### src/rtl/shift_add_mult_seq_pkg.sv
`default_nettype none
// ============================================================================
//  Module      : shift_add_mult_seq_pkg
//  Description : Shared types and helpers for the sequential shift-and-add
//                multiplier and its one-hot shifter stage.
//  Revision    : 1.0  initial release
// ============================================================================
package shift_add_mult_seq_pkg;

    // Default operand width in bits. The product is twice this width.
    localparam int DEFAULT_WIDTH = 4;

    // Controller states. The encoding is fixed at 2 bits.
    typedef enum logic [1:0] {
        ST_IDLE = 2'd0,
        ST_RUN  = 2'd1,
        ST_DONE = 2'd2
    } state_t;

    // Converts a one-hot vector to the index of its set bit. An all-zero
    // input yields 0; shifting by zero keeps the result harmless.
    function automatic int onehot_to_index(input logic [31:0] oh);
        int idx;
        idx = 0;
        for (int i = 0; i < 32; i++) begin
            if (oh[i]) begin
                idx = i;
            end
        end
        return idx;
    endfunction

endpackage
`default_nettype wire

### src/rtl/shift_add_mult_seq_onehot_shift.sv
`default_nettype none
// ============================================================================
//  Module      : onehot_shift
//  Description : Combinational shifter. Moves data left by the position
//                marked in a one-hot select and zero-extends to 2*WIDTH bits.
//  Revision    : 1.0  initial release
// ============================================================================
module onehot_shift
    import shift_add_mult_seq_pkg::*;
#(
    parameter int WIDTH = DEFAULT_WIDTH
) (
    input  logic [WIDTH-1:0]   data,
    input  logic [WIDTH-1:0]   sel,
    output logic [2*WIDTH-1:0] shifted
);

    logic [2*WIDTH-1:0] w_data_ext;
    int                 w_idx;

    // Widen first so no bits are lost when shifting up to WIDTH-1 places.
    always_comb begin
        w_data_ext = {{WIDTH{1'b0}}, data};
        w_idx      = onehot_to_index(32'(sel));
        shifted    = w_data_ext << w_idx;
    end

endmodule
`default_nettype wire

### src/rtl/shift_add_mult_seq.sv
`default_nettype none
// ============================================================================
//  Module      : shift_add_mult_seq
//  Description : Sequential unsigned shift-and-add multiplier. Examines one
//                multiplier bit per cycle via a rotating one-hot select and
//                accumulates shifted partial products into a 2*WIDTH result.
//  Revision    : 1.0  initial release
// ============================================================================
module shift_add_mult_seq
    import shift_add_mult_seq_pkg::*;
#(
    parameter int WIDTH = DEFAULT_WIDTH
) (
    input  logic               clk,
    input  logic               rst_n,
    input  logic               start,
    input  logic [WIDTH-1:0]   A,
    input  logic [WIDTH-1:0]   B,
    output logic               busy,
    output logic               done,
    output logic [2*WIDTH-1:0] P
);

    state_t             r_state;
    logic [WIDTH-1:0]   r_a;
    logic [WIDTH-1:0]   r_b;
    logic [WIDTH-1:0]   r_sel;
    logic [2*WIDTH-1:0] r_acc;
    logic [2*WIDTH-1:0] r_p;
    logic               r_busy;
    logic               r_done;

    logic [2*WIDTH-1:0] w_pp;
    logic [2*WIDTH-1:0] w_acc_next;

    // Partial product: captured multiplicand moved to the selected bit weight.
    onehot_shift #(
        .WIDTH (WIDTH)
    ) u_onehot_shift (
        .data    (r_a),
        .sel     (r_sel),
        .shifted (w_pp)
    );

    // Add the partial product only when the selected multiplier bit is set.
    always_comb begin
        w_acc_next = r_acc;
        if (|(r_b & r_sel)) begin
            w_acc_next = r_acc + w_pp;
        end
    end

    // Controller, accumulator and select rotation; all outputs registered.
    always_ff @(posedge clk) begin
        if (!rst_n) begin
            r_state <= ST_IDLE;
            r_a     <= '0;
            r_b     <= '0;
            r_sel   <= '0;
            r_acc   <= '0;
            r_p     <= '0;
            r_busy  <= 1'b0;
            r_done  <= 1'b0;
        end else begin
            case (r_state)
                ST_IDLE: begin
                    r_done <= 1'b0;
                    if (start) begin
                        r_a     <= A;
                        r_b     <= B;
                        r_acc   <= '0;
                        r_sel   <= {{(WIDTH-1){1'b0}}, 1'b1};
                        r_busy  <= 1'b1;
                        r_state <= ST_RUN;
                    end
                end
                ST_RUN: begin
                    r_acc <= w_acc_next;
                    if (r_sel[WIDTH-1]) begin
                        // Last multiplier bit: publish the finished product.
                        r_p     <= w_acc_next;
                        r_sel   <= '0;
                        r_busy  <= 1'b0;
                        r_done  <= 1'b1;
                        r_state <= ST_DONE;
                    end else begin
                        r_sel <= {r_sel[WIDTH-2:0], r_sel[WIDTH-1]};
                    end
                end
                ST_DONE: begin
                    // start is deliberately not looked at here.
                    r_done  <= 1'b0;
                    r_state <= ST_IDLE;
                end
                default: begin
                    r_sel   <= '0;
                    r_busy  <= 1'b0;
                    r_done  <= 1'b0;
                    r_state <= ST_IDLE;
                end
            endcase
        end
    end

    assign busy = r_busy;
    assign done = r_done;
    assign P    = r_p;

endmodule
`default_nettype wire

### config.mk
export PLATFORM = asap7
export DESIGN_NAME = shift_add_mult_seq
export DESIGN_NICKNAME = d
export VERILOG_FILES = /design/src/rtl/shift_add_mult_seq_pkg.sv /design/src/rtl/shift_add_mult_seq_onehot_shift.sv /design/src/rtl/shift_add_mult_seq.sv
export SDC_FILE = /design/constraint.sdc
export NUM_CORES = 1
export LEC_CHECK = 0
export ABC_CLOCK_PERIOD_IN_PS = 950
export BUFFER_PORTS_ARGS = -buffer_cell BUFx2_ASAP7_75t_R
export CAP_MARGIN = 10
export CORE_ASPECT_RATIO = 0.75
export CORE_UTILIZATION = 40
export CORNER = TC
export CTS_BUF_LIST = BUFx16f_ASAP7_75t_R
export DETAILED_ROUTE_END_ITERATION = 7
export MAX_ROUTING_LAYER = M5
export PLACE_DENSITY = 0.59
export SETUP_SLACK_MARGIN = 40.0
export SLEW_MARGIN = 15
export SYNTH_ARGS = -nofsm -noshare
export SYNTH_HDL_FRONTEND = slang
export SYNTH_SLANG_ARGS = --single-unit
### constraint.sdc
# times in ps, capacitances in fF
create_clock -name clk -period 950 [get_ports clk]
set_input_delay 47.5 -clock clk [delete_from_list [all_inputs] [get_ports clk]]
set_output_delay 47.5 -clock clk [all_outputs]
set_load 1 [all_outputs]
; Word level (Yosys, flattened, before mapping)
; Index checks and enable logic that the tools add are counted.
[totals]
regBits = 32
wordCells = 41
[op_classes]
add_sub_neg = 1
n_eq_ne = 4
shift = 1
n_mux = 15
bitwise = 2
n_reduce_logical = 10
[op_table]
columns = cell, n
row1 = 8-bit two-way mux, 2
row2 = 8-bit case mux with 2 select lines, 1
row3 = 4-bit case mux with 3 select lines, 1
row4 = 2-bit AND reduction, 6
row5 = 8-bit adder, 1
row6 = 2-bit two-way mux, 4
row7 = 4-bit two-way mux, 2
row8 = 4-bit by 2-bit left shift with 8-bit output, 1
row9 = 4-bit AND, 1
row10 = 2-bit inequality test (second input constant), 2
row11 = 2-bit case mux with 2 select lines, 1
row12 = 4-bit OR reduction, 1
row13 = 1-bit two-way mux, 3
row14 = 1-bit case mux with 3 select lines, 1
row15 = 3-bit AND reduction, 1
row16 = 2-bit by 1-bit equality test with 1-bit output (second input constant), 1
row17 = 2-bit equality test (second input constant), 1
row18 = 2-bit zero test, 1
row19 = 2-bit nonzero test, 1
row20 = 1-bit NOT, 1

; Logic depth before layout (Yosys ltp)
; Gate-level depths: netlist of the first run.
[logic_depth]
ltp_word = 7
depth_mapped = 11

; By module
; A second synthesis of the first run with hierarchy kept.
[unflattened]
cells_unflattened = 243
hier_area_um2 = 28.868
[modules_own_cells]
columns = mod, n_inst, cells_per_inst, area_per_inst_um2, seq_area_each_um2
row1 = shift_add_mult_seq, 1, 216, 26.638, 9.331
row2 = onehot_shift, 1, 27, 2.231, 0.000

; Least setup slack after synthesis of the first run
; OpenSTA, ideal clock, no wires.
[synth_path]
path_kind = register to register
startpoint = reg r_sel[1]
endpoint = reg r_acc[4]
setup_time_ps = 20.4
t_arrival_ps = 326.4
t_required_ps = 929.6
setup_slack_ps = 603.1
stages_incl_launch_ff = 11
n_path_buf = 0
synth_period_minus_slack_ps = 346.9
cell_sequence = DFFHQNx1 -> INVx1 -> AOI211x1 -> INVx2 -> FAx1 -> INVx1 -> AO31x2 -> AO31x2 -> XOR2x2 -> AND5x1 -> AO221x1
[synth_via]
elab_chain_len = 7
[synth_rtl]
columns = item, line
row1 = start: declaration, shift_add_mult_seq.sv:27  ; logic [WIDTH-1:0] r_sel;
row2 = start signal: assignment, shift_add_mult_seq.sv:72  ; r_sel <= {{(WIDTH-1){1'b0}}, 1'b1};
row3 = start signal: assignment, shift_add_mult_seq.sv:87  ; r_sel <= {r_sel[WIDTH-2:0], r_sel[WIDTH-1]};
row4 = 1-bit two-way mux, shift_add_mult_seq_pkg.sv:26  ; if (oh[i]) begin
row5 = 2-bit two-way mux (2 in a row), shift_add_mult_seq_pkg.sv:26
row6 = 4-bit by 2-bit left shift with 8-bit output, shift_add_mult_seq_onehot_shift.sv:25  ; shifted = w_data_ext << w_idx;
row7 = 8-bit adder, shift_add_mult_seq.sv:49  ; w_acc_next = r_acc + w_pp;
row8 = 8-bit two-way mux (*), shift_add_mult_seq.sv:48  ; if (|(r_b & r_sel)) begin
row9 = 8-bit case mux with 2 select lines (*), shift_add_mult_seq.sv:65  ; case (r_state)
row10 = end signal: assignment, shift_add_mult_seq.sv:78  ; r_acc <= w_acc_next;
row11 = end: declaration, shift_add_mult_seq.sv:28  ; logic [2*WIDTH-1:0] r_acc;
; Mark *: on every way between the ends. The rest lies on a longest branch, timed or not.
; A chain may end at the register's enable or synchronous reset.

; Worst setup path in the final report of the first run
[layout_path]
startpoint = reg r_sel[3]
endpoint = reg r_p[4] (netlist: P[4])
[layout_via]
elab_chain_len = 4
[layout_rtl]
columns = item, line
row1 = 2-bit two-way mux, shift_add_mult_seq_pkg.sv:26
row2 = 4-bit by 2-bit left shift with 8-bit output, shift_add_mult_seq_onehot_shift.sv:25
row3 = 8-bit adder, shift_add_mult_seq.sv:49
row4 = 8-bit two-way mux, shift_add_mult_seq.sv:48
row5 = end signal: assignment, shift_add_mult_seq.sv:81  ; r_p <= w_acc_next;
row6 = end: declaration, shift_add_mult_seq.sv:29  ; logic [2*WIDTH-1:0] r_p;
; Several ways; a longest one is shown, not always the timed one.

==> impl_metrics.env, run 1 <==
export IMPL_fmax_mhz=2540
export IMPL_syn_area_per_cell_sq_um=0.130
export IMPL_fillers=387
export IMPL_cts_root_buffer="BUFx16f"
export IMPL_fin_crit_ps=394
export IMPL_netSwitchingPower_mw=0.0256
export IMPL_clock_sinks=32
export IMPL_fin_total_pwr_mw=0.110
export IMPL_cap_viol_max_count=0
export IMPL_dp_slack_ps=554
export IMPL_synthAdderAreaFrac=0.0245
export IMPL_whs_path_depth=2
export IMPL_place_inst=291
export IMPL_combPwrFrac=0.106
export IMPL_p_per_area_mw_per_mm2=3290
export IMPL_ys_seq_area_frac=0.314
export IMPL_vias=2171
export IMPL_hold_viol_final=0
export IMPL_hold_start="B[3]"
export IMPL_cp_num_buf_inv=2
export IMPL_seqPwrFrac=0.396
export IMPL_cts_tree="built"
export IMPL_reg2reg_depth=10
export IMPL_final_nets=256
export IMPL_rsz0062_at_grt="no"
export IMPL_rr_endpoint="P[4]"
export IMPL_diodes=0
export IMPL_drive_gt1_frac=0.433
export IMPL_synth_ff_type="DFFHQNx1"
export IMPL_core_area_sq_um=72.0
export IMPL_fin_setup_tns_ps=0
export IMPL_ir_drop_mv=0.947
export IMPL_grt_use_total=0.0806
export IMPL_switching_share=0.232
export IMPL_startpoint_type="flip-flop"
export IMPL_relSlewSlack=0.613
export IMPL_fp_dieH_microns=9.47
export IMPL_ys_types=42
export IMPL_io_pins=21
export IMPL_synthArstFlopShare=0
export IMPL_grt_max_degree=32
export IMPL_drt_wirelength_per_cell_microns=1.87
export IMPL_path_depth=10
export IMPL_antenna_left=0
export IMPL_crit_top_cell="AO31x2"
export IMPL_criticalPathCategory="flip-flop to flip-flop"
export IMPL_clock_skew_ps=3.03
export IMPL_wl_m4_microns=35
export IMPL_endpoint_kind="flip-flop"
export IMPL_tightest_slew_ps=124
export IMPL_r2r_start="r_sel[3]"
export IMPL_ys_ff_latch=32
export IMPL_clk_latency_ps=40
export IMPL_synth_cells=229
export IMPL_synth_xor_xnor_area_share=0.0382
export IMPL_grt_pass1_vias=1948
export IMPL_gr_total_overflow=0
export IMPL_critPathRequiredTime_ps=976
export IMPL_drc=0
export IMPL_ctsResizeCount=0
export IMPL_grt_pass1_wl_microns=894
export IMPL_synth_area_leader_cell="DFFHQNx1"
export IMPL_wl_m3_microns=245
export IMPL_area_delta_synth_final_pct=12.5
export IMPL_cts_max_level=2
export IMPL_path_clk_slew_ps=10
export IMPL_die_w_microns=12.0
export IMPL_max_stage_delay_ps=97
export IMPL_hold_path_class="input port to flip-flop"
export IMPL_crit_chain="NAND2x1, AOI211x1, INVx2, FAx1, INVx1, AO31x2, AO31x2, XOR2x2, AND5x1, AO221x1"
export IMPL_setup_viol=0
export IMPL_cp_slowest_cell="DFFHQNx1"
export IMPL_synthSimpleGateAreaFrac=0.237
export IMPL_drtIter0Drc=48
export IMPL_synth_top_area_frac=0.314
export IMPL_cp_top_family="compound AO/OA/AOI/OAI gates"
export IMPL_rows=27
export IMPL_hold_buffers=0
export IMPL_clkPwrFrac=0.498
export IMPL_hpwl_microns=419
export IMPL_slew_violations=0
export IMPL_synthTopCellsByArea="DFFHQNx1 (31%), OA211x2 (6.3%), OA21x2 (6.2%)"
export IMPL_cp_arrival_ps=420
export IMPL_cts_setup_buffers=0
export IMPL_initial_core_util=0.413
export IMPL_holdPathEnd="r_b[3]"
export IMPL_intPower_mw=0.0845
export IMPL_outcome="finished clean"
export IMPL_io_buffers=20
export IMPL_drtPass1Iterations=2
export IMPL_worstPathMaxFanout=15
export IMPL_vias_per_cell=7.26
export IMPL_power_static_leakage_nw=31.3
export IMPL_synth_comb_area_leader="compound AO/OA/AOI/OAI gates"
export IMPL_timing_final_ws_setup_ps=556
export IMPL_synth_warnings=1
export IMPL_clockBufferDepth=2
export IMPL_synth_most_common_cell="DFFHQNx1"
export IMPL_dieArea_sq_um=113
export IMPL_synth_nets=241
export IMPL_place_gp_congestion=0.586
export IMPL_m2_length_microns=267
export IMPL_syn_area_sq_um=29.7
export IMPL_instances_no_fill=299
export IMPL_synth_common_cells="DFFHQNx1 (32), INVx1 (24), OA21x2 (18)"
export IMPL_r2r_slack_ps=556
export IMPL_period_share=0.414
export IMPL_cts_buffers=5
export IMPL_synth_compound_area_frac=0.308
export IMPL_wirelength_microns=560
-- layout by cell type, fill, tap and decap left out, drive strengths merged, types with 9 or more instances in the layout --
| master | n |
|---|---|
| DFFHQN | 32 |
| INV | 30 |
| BUF | 25 |
| OA21 | 18 |
| NAND2 | 17 |
| OA211 | 16 |
| AND2 | 15 |
| AND3 | 10 |
| OR3 | 9 |
| AO21 | 9 |
-- per-layer routing --
| metal | track usage | vias up | part of all wire |
|---|---|---|---|
| M6 | - | 0 | 0 |
| M1 | - | 853 | - |
| M5 | 0.0124 | 0 | 0.020 |
| M2 | 0.161 | 1193 | 0.48 |
| M4 | 0.0189 | 18 | 0.063 |
| M7 | - | - | 0 |
| M3 | 0.111 | 107 | 0.44 |
-- worst max path at each step --
stage                     startpoint        to  slack, ps
after global routing        r_sel[3]  r_acc[4]        544
after CTS                   r_sel[3]      P[4]        558
after floorplan             r_sel[1]  r_acc[4]        603
after detailed placement    r_sel[3]      P[4]        554
final                       r_sel[3]      P[4]        556
after global placement      r_sel[3]      P[4]        561
-- metrics by stage --
step / hold slack (ps) / instance area (sq um) / utilization
after global routing: 40.3 / 33.5 / 0.465
final: 41.0 / 33.5 / 0.465
after floorplan: 55.8 / 29.7 / -
after global placement: 58.7 / 31.7 / 0.440
after detailed placement: 58.5 / 31.7 / 0.440
after CTS: 40.7 / 33.5 / 0.465
-- registers in the layout, indices dropped and copies added (netlist names) --
signal and flops:
done 1, r_state 2, r_b 4, r_acc 8
busy 1, r_a 4, r_sel 4, P 8
-- layout make-up --
type                    instances  area [sq um]  share of cell area
well taps                      54          1.57              0.0470
inverters                      27          1.24              0.0370
multi-input cells             158          18.1               0.541
clock buffers                   5          1.60              0.0479
flip-flops and latches         32          9.33               0.279
clock inverters                 3         0.175             0.00523
repair buffers                 20          1.46              0.0436
-- cells by family after synthesis --
family	count (synthesis)
buf+inv	39
xor+xnor	7
fa+ha+maj	5
flops	32
compound gates	72
simple gates	74
-- power groups by stage --
stage	clock, mW	combinational (mW)	sequential (mW)
2_1_floorplan	0	0.0103	0.0440
6_report	0.0548	0.0117	0.0436
3_5_place_dp	0	0.0117	0.0445
3_3_place_gp	0	0.0117	0.0445
4_1_cts	0.0555	0.0117	0.0436
5_1_grt	0.0567	0.0122	0.0437
(Power assumes the default switching activity.)
==> run 2, diff against run 1 <==
ABC_AREA = 1   (was not set)
ABC_CLOCK_PERIOD_IN_PS = 337   (was 950)
PLACE_DENSITY = 0.62   (was 0.59)
clock period = 337 ps   (was 950 ps; I/O delays follow)
==> run 2 against run 1 <==
Register-to-register slack worse by 550 ps; maximum frequency is 18% higher; worst setup slack worse by 550 ps; non-clock buffer count is 27 higher; clock-buffer cell count is 1 higher; critical path type unchanged; worst hold slack worse by 39 ps; first-iteration DRC count is 38% lower.
==> impl_metrics.env, run 2 <==
export IMPL_outcome="finished clean"
export IMPL_wl_m3_microns=235
export IMPL_final_nets=312
export IMPL_synth_most_common_cell="INVx1"
export IMPL_highest_layer="M5"
export IMPL_period_share=0.991
export IMPL_cts_buffers=5
export IMPL_m2_length_microns=266
export IMPL_diodes=0
export IMPL_cp_num_buf_inv=3
export IMPL_worstPathMaxFanout=7
export IMPL_synth_nets=263
export IMPL_startpoint_type="flip-flop"
export IMPL_slew_violations=0
export IMPL_clock_skew_ps=2.27
export IMPL_synthArstFlopShare=0
export IMPL_die_w_microns=11.9
export IMPL_clk_latency_ps=39
export IMPL_hold_path_class="input port to flip-flop"
export IMPL_path_clk_slew_ps=10
export IMPL_grt_pass1_vias=2007
export IMPL_vias=2128
export IMPL_endpoint_kind="flip-flop"
export IMPL_io_pins=21
export IMPL_criticalPathCategory="flip-flop to flip-flop"
export IMPL_wl_m4_microns=29
export IMPL_final_common_cell="INVx1"
export IMPL_cts_tree="built"
export IMPL_grt_use_total=0.0824
export IMPL_instances_no_fill=354
export IMPL_rows=27
export IMPL_place_inst=337
export IMPL_fmax_mhz=2990
export IMPL_syn_area_sq_um=29.4
export IMPL_clockBufferDepth=2
export IMPL_holdWs_ps=2.23
export IMPL_fillers=377
export IMPL_p_per_area_mw_per_mm2=8940
export IMPL_synth_cells=251
export IMPL_setup_viol=0
export IMPL_crit_chain="INVx2, OAI21x1, BUFx6f, NOR2x2, INVx2, AOI21x1, NOR2x2, XOR2x2, NOR2x1, AOI21x1, XOR2x1, AOI21x1, OAI21x1"
export IMPL_cp_slowest_cell="DFFHQNx1"
export IMPL_hold_buffers=0
export IMPL_hpwl_microns=422
export IMPL_place_gp_congestion=0.572
export IMPL_cp_arrival_ps=360
export IMPL_antenna_left=0
export IMPL_synthTopCellsByArea="DFFHQNx1 (32%), OA21x2 (10%), AOI21x1 (9.5%)"
export IMPL_drive_gt1_frac=0.407
export IMPL_syn_area_per_cell_sq_um=0.117
export IMPL_grt_pass1_wl_microns=906
export IMPL_relSlewSlack=0.744
export IMPL_cts_max_level=2
export IMPL_synth_ff_type="DFFHQNx1"
export IMPL_drt_wirelength_per_cell_microns=1.54
export IMPL_ys_seq_area_frac=0.317
export IMPL_fin_crit_ps=334
export IMPL_wirelength_microns=545
export IMPL_fin_setup_tns_ps=0
export IMPL_hold_viol_final=0
export IMPL_synth_common_cells="INVx1 (43), DFFHQNx1 (32), OA21x2 (29)"
export IMPL_synth_area_leader_cell="DFFHQNx1"
export IMPL_critPathRequiredTime_ps=363
export IMPL_drtPass1Iterations=2
export IMPL_vias_per_cell=6.01
export IMPL_max_stage_delay_ps=65
export IMPL_core_area_sq_um=71.6
export IMPL_io_buffers=20
export IMPL_fin_util=0.515
export IMPL_initial_core_util=0.411
export IMPL_rsz0062_at_grt="yes"
export IMPL_final_cell_mix="INVx1 (40), DFFHQNx1 (32), OA21x2 (29)"
export IMPL_ir_drop_mv=3.17
export IMPL_dieArea_sq_um=112
export IMPL_dp_slack_ps=-6.55
export IMPL_area_delta_synth_final_pct=25.3
export IMPL_synth_top_area_frac=0.317
export IMPL_cp_top_family="compound AO/OA/AOI/OAI gates"
export IMPL_power_static_leakage_nw=39.6
export IMPL_ys_types=26
export IMPL_drc=0
export IMPL_crit_top_cell="AOI21x1"
export IMPL_tightest_slew_ps=82.0
export IMPL_cap_viol_max_count=0
export IMPL_timing_final_ws_setup_ps=2.94
export IMPL_ys_ff_latch=32
export IMPL_cts_root_buffer="BUFx16f"
export IMPL_synth_warnings=1
export IMPL_drtIter0Drc=30
export IMPL_clock_sinks=32
export IMPL_grt_max_degree=24
export IMPL_gr_total_overflow=0
export IMPL_fp_dieH_microns=9.43
[run 2: changes by cell type after synthesis, sizes merged, moves of 11 or more]
cell,delta
OA21,+11
NOR2,+16
OA211,-15
INV,+20
AOI21,+24
OAI21,+13
[run 2: logic make-up after synthesis]
| group | Yosys count | synth area share |
|---|---|---|
| simple gates | 69 | 0.215 |
| fa+ha+maj | 3 | 0.0159 |
| buf+inv | 52 | 0.0857 |
| compound gates | 88 | 0.328 |
| flops | 32 | 0.317 |
| xor+xnor | 7 | 0.0391 |
[run 2: final cells by class]
cell class	instances	area (sq um)	share of cell area
multi-input cells	167	17.8	0.482
flip-flops and latches	32	9.33	0.253
repair buffers	47	4.05	0.110
inverters	47	2.16	0.0585
clock buffers	6	1.92	0.0522
well taps	54	1.57	0.0427
clock inverters	1	0.0583	0.00158
[run 2: layer usage]
layer  up-vias  track usage
M1         910            -
M2        1138        0.164
M6           0            -
M3          66        0.110
M4          14       0.0190
M7           -            -
M5           0       0.0178
[run 2: per-stage QoR]
stage | power, mW | instance area [sq um]
finish | 0.330 | 36.9
global route | 0.337 | 36.9
floorplan | 0.151 | 29.5
CTS | 0.331 | 36.6
global placement | 0.159 | 33.6
detailed placement | 0.159 | 33.6
[run 2: what timing repair did]
item | in CTS | in global routing
pin swaps | 13 | 8
resized for setup | 2 | 6
setup buffers | 9 | 1
setup endpoints to repair | 12 | 12
hold endpoints to repair | 0 | 0
[run 2: power breakdown]
group	switching (mW)	total, mW	internal, mW
Sequential	0.00206	0.120	0.118
Clock	0.0490	0.172	0.123
Combinational	0.0205	0.0371	0.0166
[run 2: path summary, 6_finish.rpt]
path         startpoint  endpoint  slack, ps  depth (start not counted)
max            r_sel[2]  r_acc[5]          3                         13
min                B[0]    r_b[0]          2                          2
max reg2reg    r_sel[2]  r_acc[5]          3                         13
min reg2reg    r_acc[6]  r_acc[6]         66                          2
[run 2: worst reg2reg max path: cells and delay by family (launching register included)]
family | cells | stage delay (ps)
and+or+nand+nor | 3 | 49
xor gates and xnor gates | 2 | 68
buffers and inverters | 3 | 51
DFF | 1 | 65
AOI/OAI and AO/OA | 5 | 88
==> run 3, diff against run 2 <==
CTS_BUF_LIST = not set   (was BUFx16f_ASAP7_75t_R)
GPL_ROUTABILITY_DRIVEN = 0   (was not set)
==> run 3 against run 2 <==
Total power decreased by 23%; largest cell class unchanged; the flow now finishes with violations (negative setup slack); utilization fell by 0.22 points; worst hold slack better by 1.6 ps; register-to-register slack worse by 3 ps; routed wire length up 1.3%; cell count increased by 4.0%; clock-buffer cell count up 1; critical path type unchanged; clock skew is 3.4 ps higher; clock power is 45% lower.
==> impl_metrics.env, run 3 (same netlist as run 2, synthesis figures left out) <==
export IMPL_cp_num_buf_inv=3
export IMPL_max_stage_delay_ps=70
export IMPL_period_share=1.00
export IMPL_wirelength_microns=552
export IMPL_dieArea_sq_um=112
export IMPL_tightest_slew_ps=82.9
export IMPL_cp_slowest_cell="DFFHQNx1"
export IMPL_setup_viol=1
export IMPL_cts_root_buffer="BUFx2"
export IMPL_hold_viol_final=0
export IMPL_drive_gt1_frac=0.427
export IMPL_r2r_slack_ps=-0.1
export IMPL_fin_setup_tns_ps=-0.113
export IMPL_fmax_mhz=2970
export IMPL_initial_core_util=0.411
export IMPL_vias_per_cell=5.92
export IMPL_holdWs_ps=3.80
export IMPL_power_static_leakage_nw=38.1
export IMPL_critPathRequiredTime_ps=375
export IMPL_relSlewSlack=0.741
export IMPL_cts_buffers=5
export IMPL_ir_drop_mv=2.06
export IMPL_path_clk_slew_ps=29
export IMPL_r2r_start="r_sel[2]"
export IMPL_hpwl_microns=422
export IMPL_worstPathMaxFanout=7
export IMPL_drc=0
export IMPL_reg2reg_depth=13
export IMPL_fp_dieH_microns=9.43
export IMPL_io_pins=21
export IMPL_holdPathEnd="r_a[0]"
export IMPL_rr_endpoint="r_acc[5]"
export IMPL_drtIter0Drc=30
export IMPL_hold_path_class="input port to flip-flop"
export IMPL_hold_start="A[0]"
export IMPL_clock_skew_ps=5.69
export IMPL_timing_final_ws_setup_ps=-0.113
export IMPL_cp_arrival_ps=375
export IMPL_crit_top_cell="AOI21x1"
export IMPL_drtPass1Iterations=2
export IMPL_fillers=387
export IMPL_cp_top_family="compound AO/OA/AOI/OAI gates"
export IMPL_outcome="finished, violations left"
export IMPL_vias=2178
export IMPL_clockBufferDepth=2
export IMPL_io_buffers=20
export IMPL_endpoint_kind="flip-flop"
export IMPL_crit_chain="INVx2, OAI21x1, BUFx6f, NOR2x2, INVx2, AOI21x1, NOR2x2, XOR2x2, NOR2x1, AOI21x1, XOR2x1, AOI21x1, OAI21x1"
export IMPL_grt_pass1_wl_microns=920
export IMPL_startpoint_type="flip-flop"
export IMPL_die_w_microns=11.9
export IMPL_whs_path_depth=3
export IMPL_p_per_area_mw_per_mm2=6900
export IMPL_slew_violations=0
export IMPL_rows=27
export IMPL_clock_sinks=32
export IMPL_grt_use_total=0.0834
export IMPL_final_cell_mix="INVx1 (40), BUFx2 (40), DFFHQNx1 (32)"
export IMPL_cts_tree="built"
export IMPL_final_nets=326
export IMPL_fin_crit_ps=337
export IMPL_cap_viol_max_count=0
export IMPL_drt_wirelength_per_cell_microns=1.50
export IMPL_rsz0062_at_grt="yes"
export IMPL_gr_total_overflow=0
export IMPL_grt_pass1_vias=2047
export IMPL_violations="negative setup slack"
export IMPL_core_area_sq_um=71.6
export IMPL_cts_max_level=2
export IMPL_criticalPathCategory="flip-flop to flip-flop"
export IMPL_clk_latency_ps=51
export IMPL_area_delta_synth_final_pct=24.8
export IMPL_antenna_left=0
export IMPL_diodes=0
export IMPL_grt_max_degree=24
## run 3: cell types whose count changed in the layout (fill, tap and decap cells not counted), sizes merged
cell / before / now
BUF: 53 / 68
INV: 48 / 47
## run 3: through the flow
step	instance area, sq um	setup slack, ps	power (mW)	instances	util
3_3_place_gp	33.6	-3.51	0.159	337	0.469
3_5_place_dp	33.6	-6.55	0.159	337	0.469
5_1_grt	36.7	-11.4	0.260	368	0.512
6_report	36.7	-0.113	0.253	368	0.512
4_1_cts	36.4	1.01	0.254	365	0.508
2_1_floorplan	29.5	6.06	0.151	251	-
## run 3: final cells by class
class / instances / area (sq um) / area share
clock buffers: 7 / 1.01 / 0.0274
well taps: 54 / 1.57 / 0.0429
inverters: 47 / 2.16 / 0.0588
multi-input cells: 167 / 17.7 / 0.482
flip-flops and latches: 32 / 9.33 / 0.254
repair buffers: 61 / 4.94 / 0.135
## run 3: per-layer routing
metal  global-route usage  routed length (microns)  share of wire  vias up
M1                      -                        -              -      938
M2                  0.164                      269           0.49     1155
M3                  0.113                      245           0.44       69
M4                 0.0209                       26          0.047       16
M5                 0.0159                       12          0.022        0
M6                      -                        0              0        0
M7                      -                        0              0        -
## run 3: worst min-delay path: cells and delay by family
family	cells	cell delay (ps)
AO/OA/AOI/OAI	1	22
buffers and inverters	2	32
## run 3: how the worst max path moves through the flow
stage             start        to  slack, ps  depth (start not counted)
6_report       r_sel[2]  r_acc[5]       -0.1                         13
5_1_grt        r_sel[2]  r_acc[6]        -11                         13
4_1_cts        r_sel[2]  r_acc[5]          1                         13
3_5_place_dp   r_sel[3]  r_acc[5]         -7                         11
3_3_place_gp   r_sel[3]  r_acc[5]         -4                         11
2_1_floorplan  r_sel[2]  r_acc[5]          6                         12
## run 3: repair_timing
action | 4_1_cts | 5_1_grt
pin swaps | 18 | 6
hold buffers | 12 | 3
gates resized for setup | 2 | 2
setup buffers | 9 | 0
endpoints found under the hold margin | 8 | 3
endpoints found under the setup margin | 12 | 13
## run 3: power breakdown
part | switching, mW | internal (mW) | total, mW
registers | 0.00205 | 0.116 | 0.118
logic | 0.0212 | 0.0187 | 0.0399
clock network | 0.0384 | 0.0569 | 0.0953
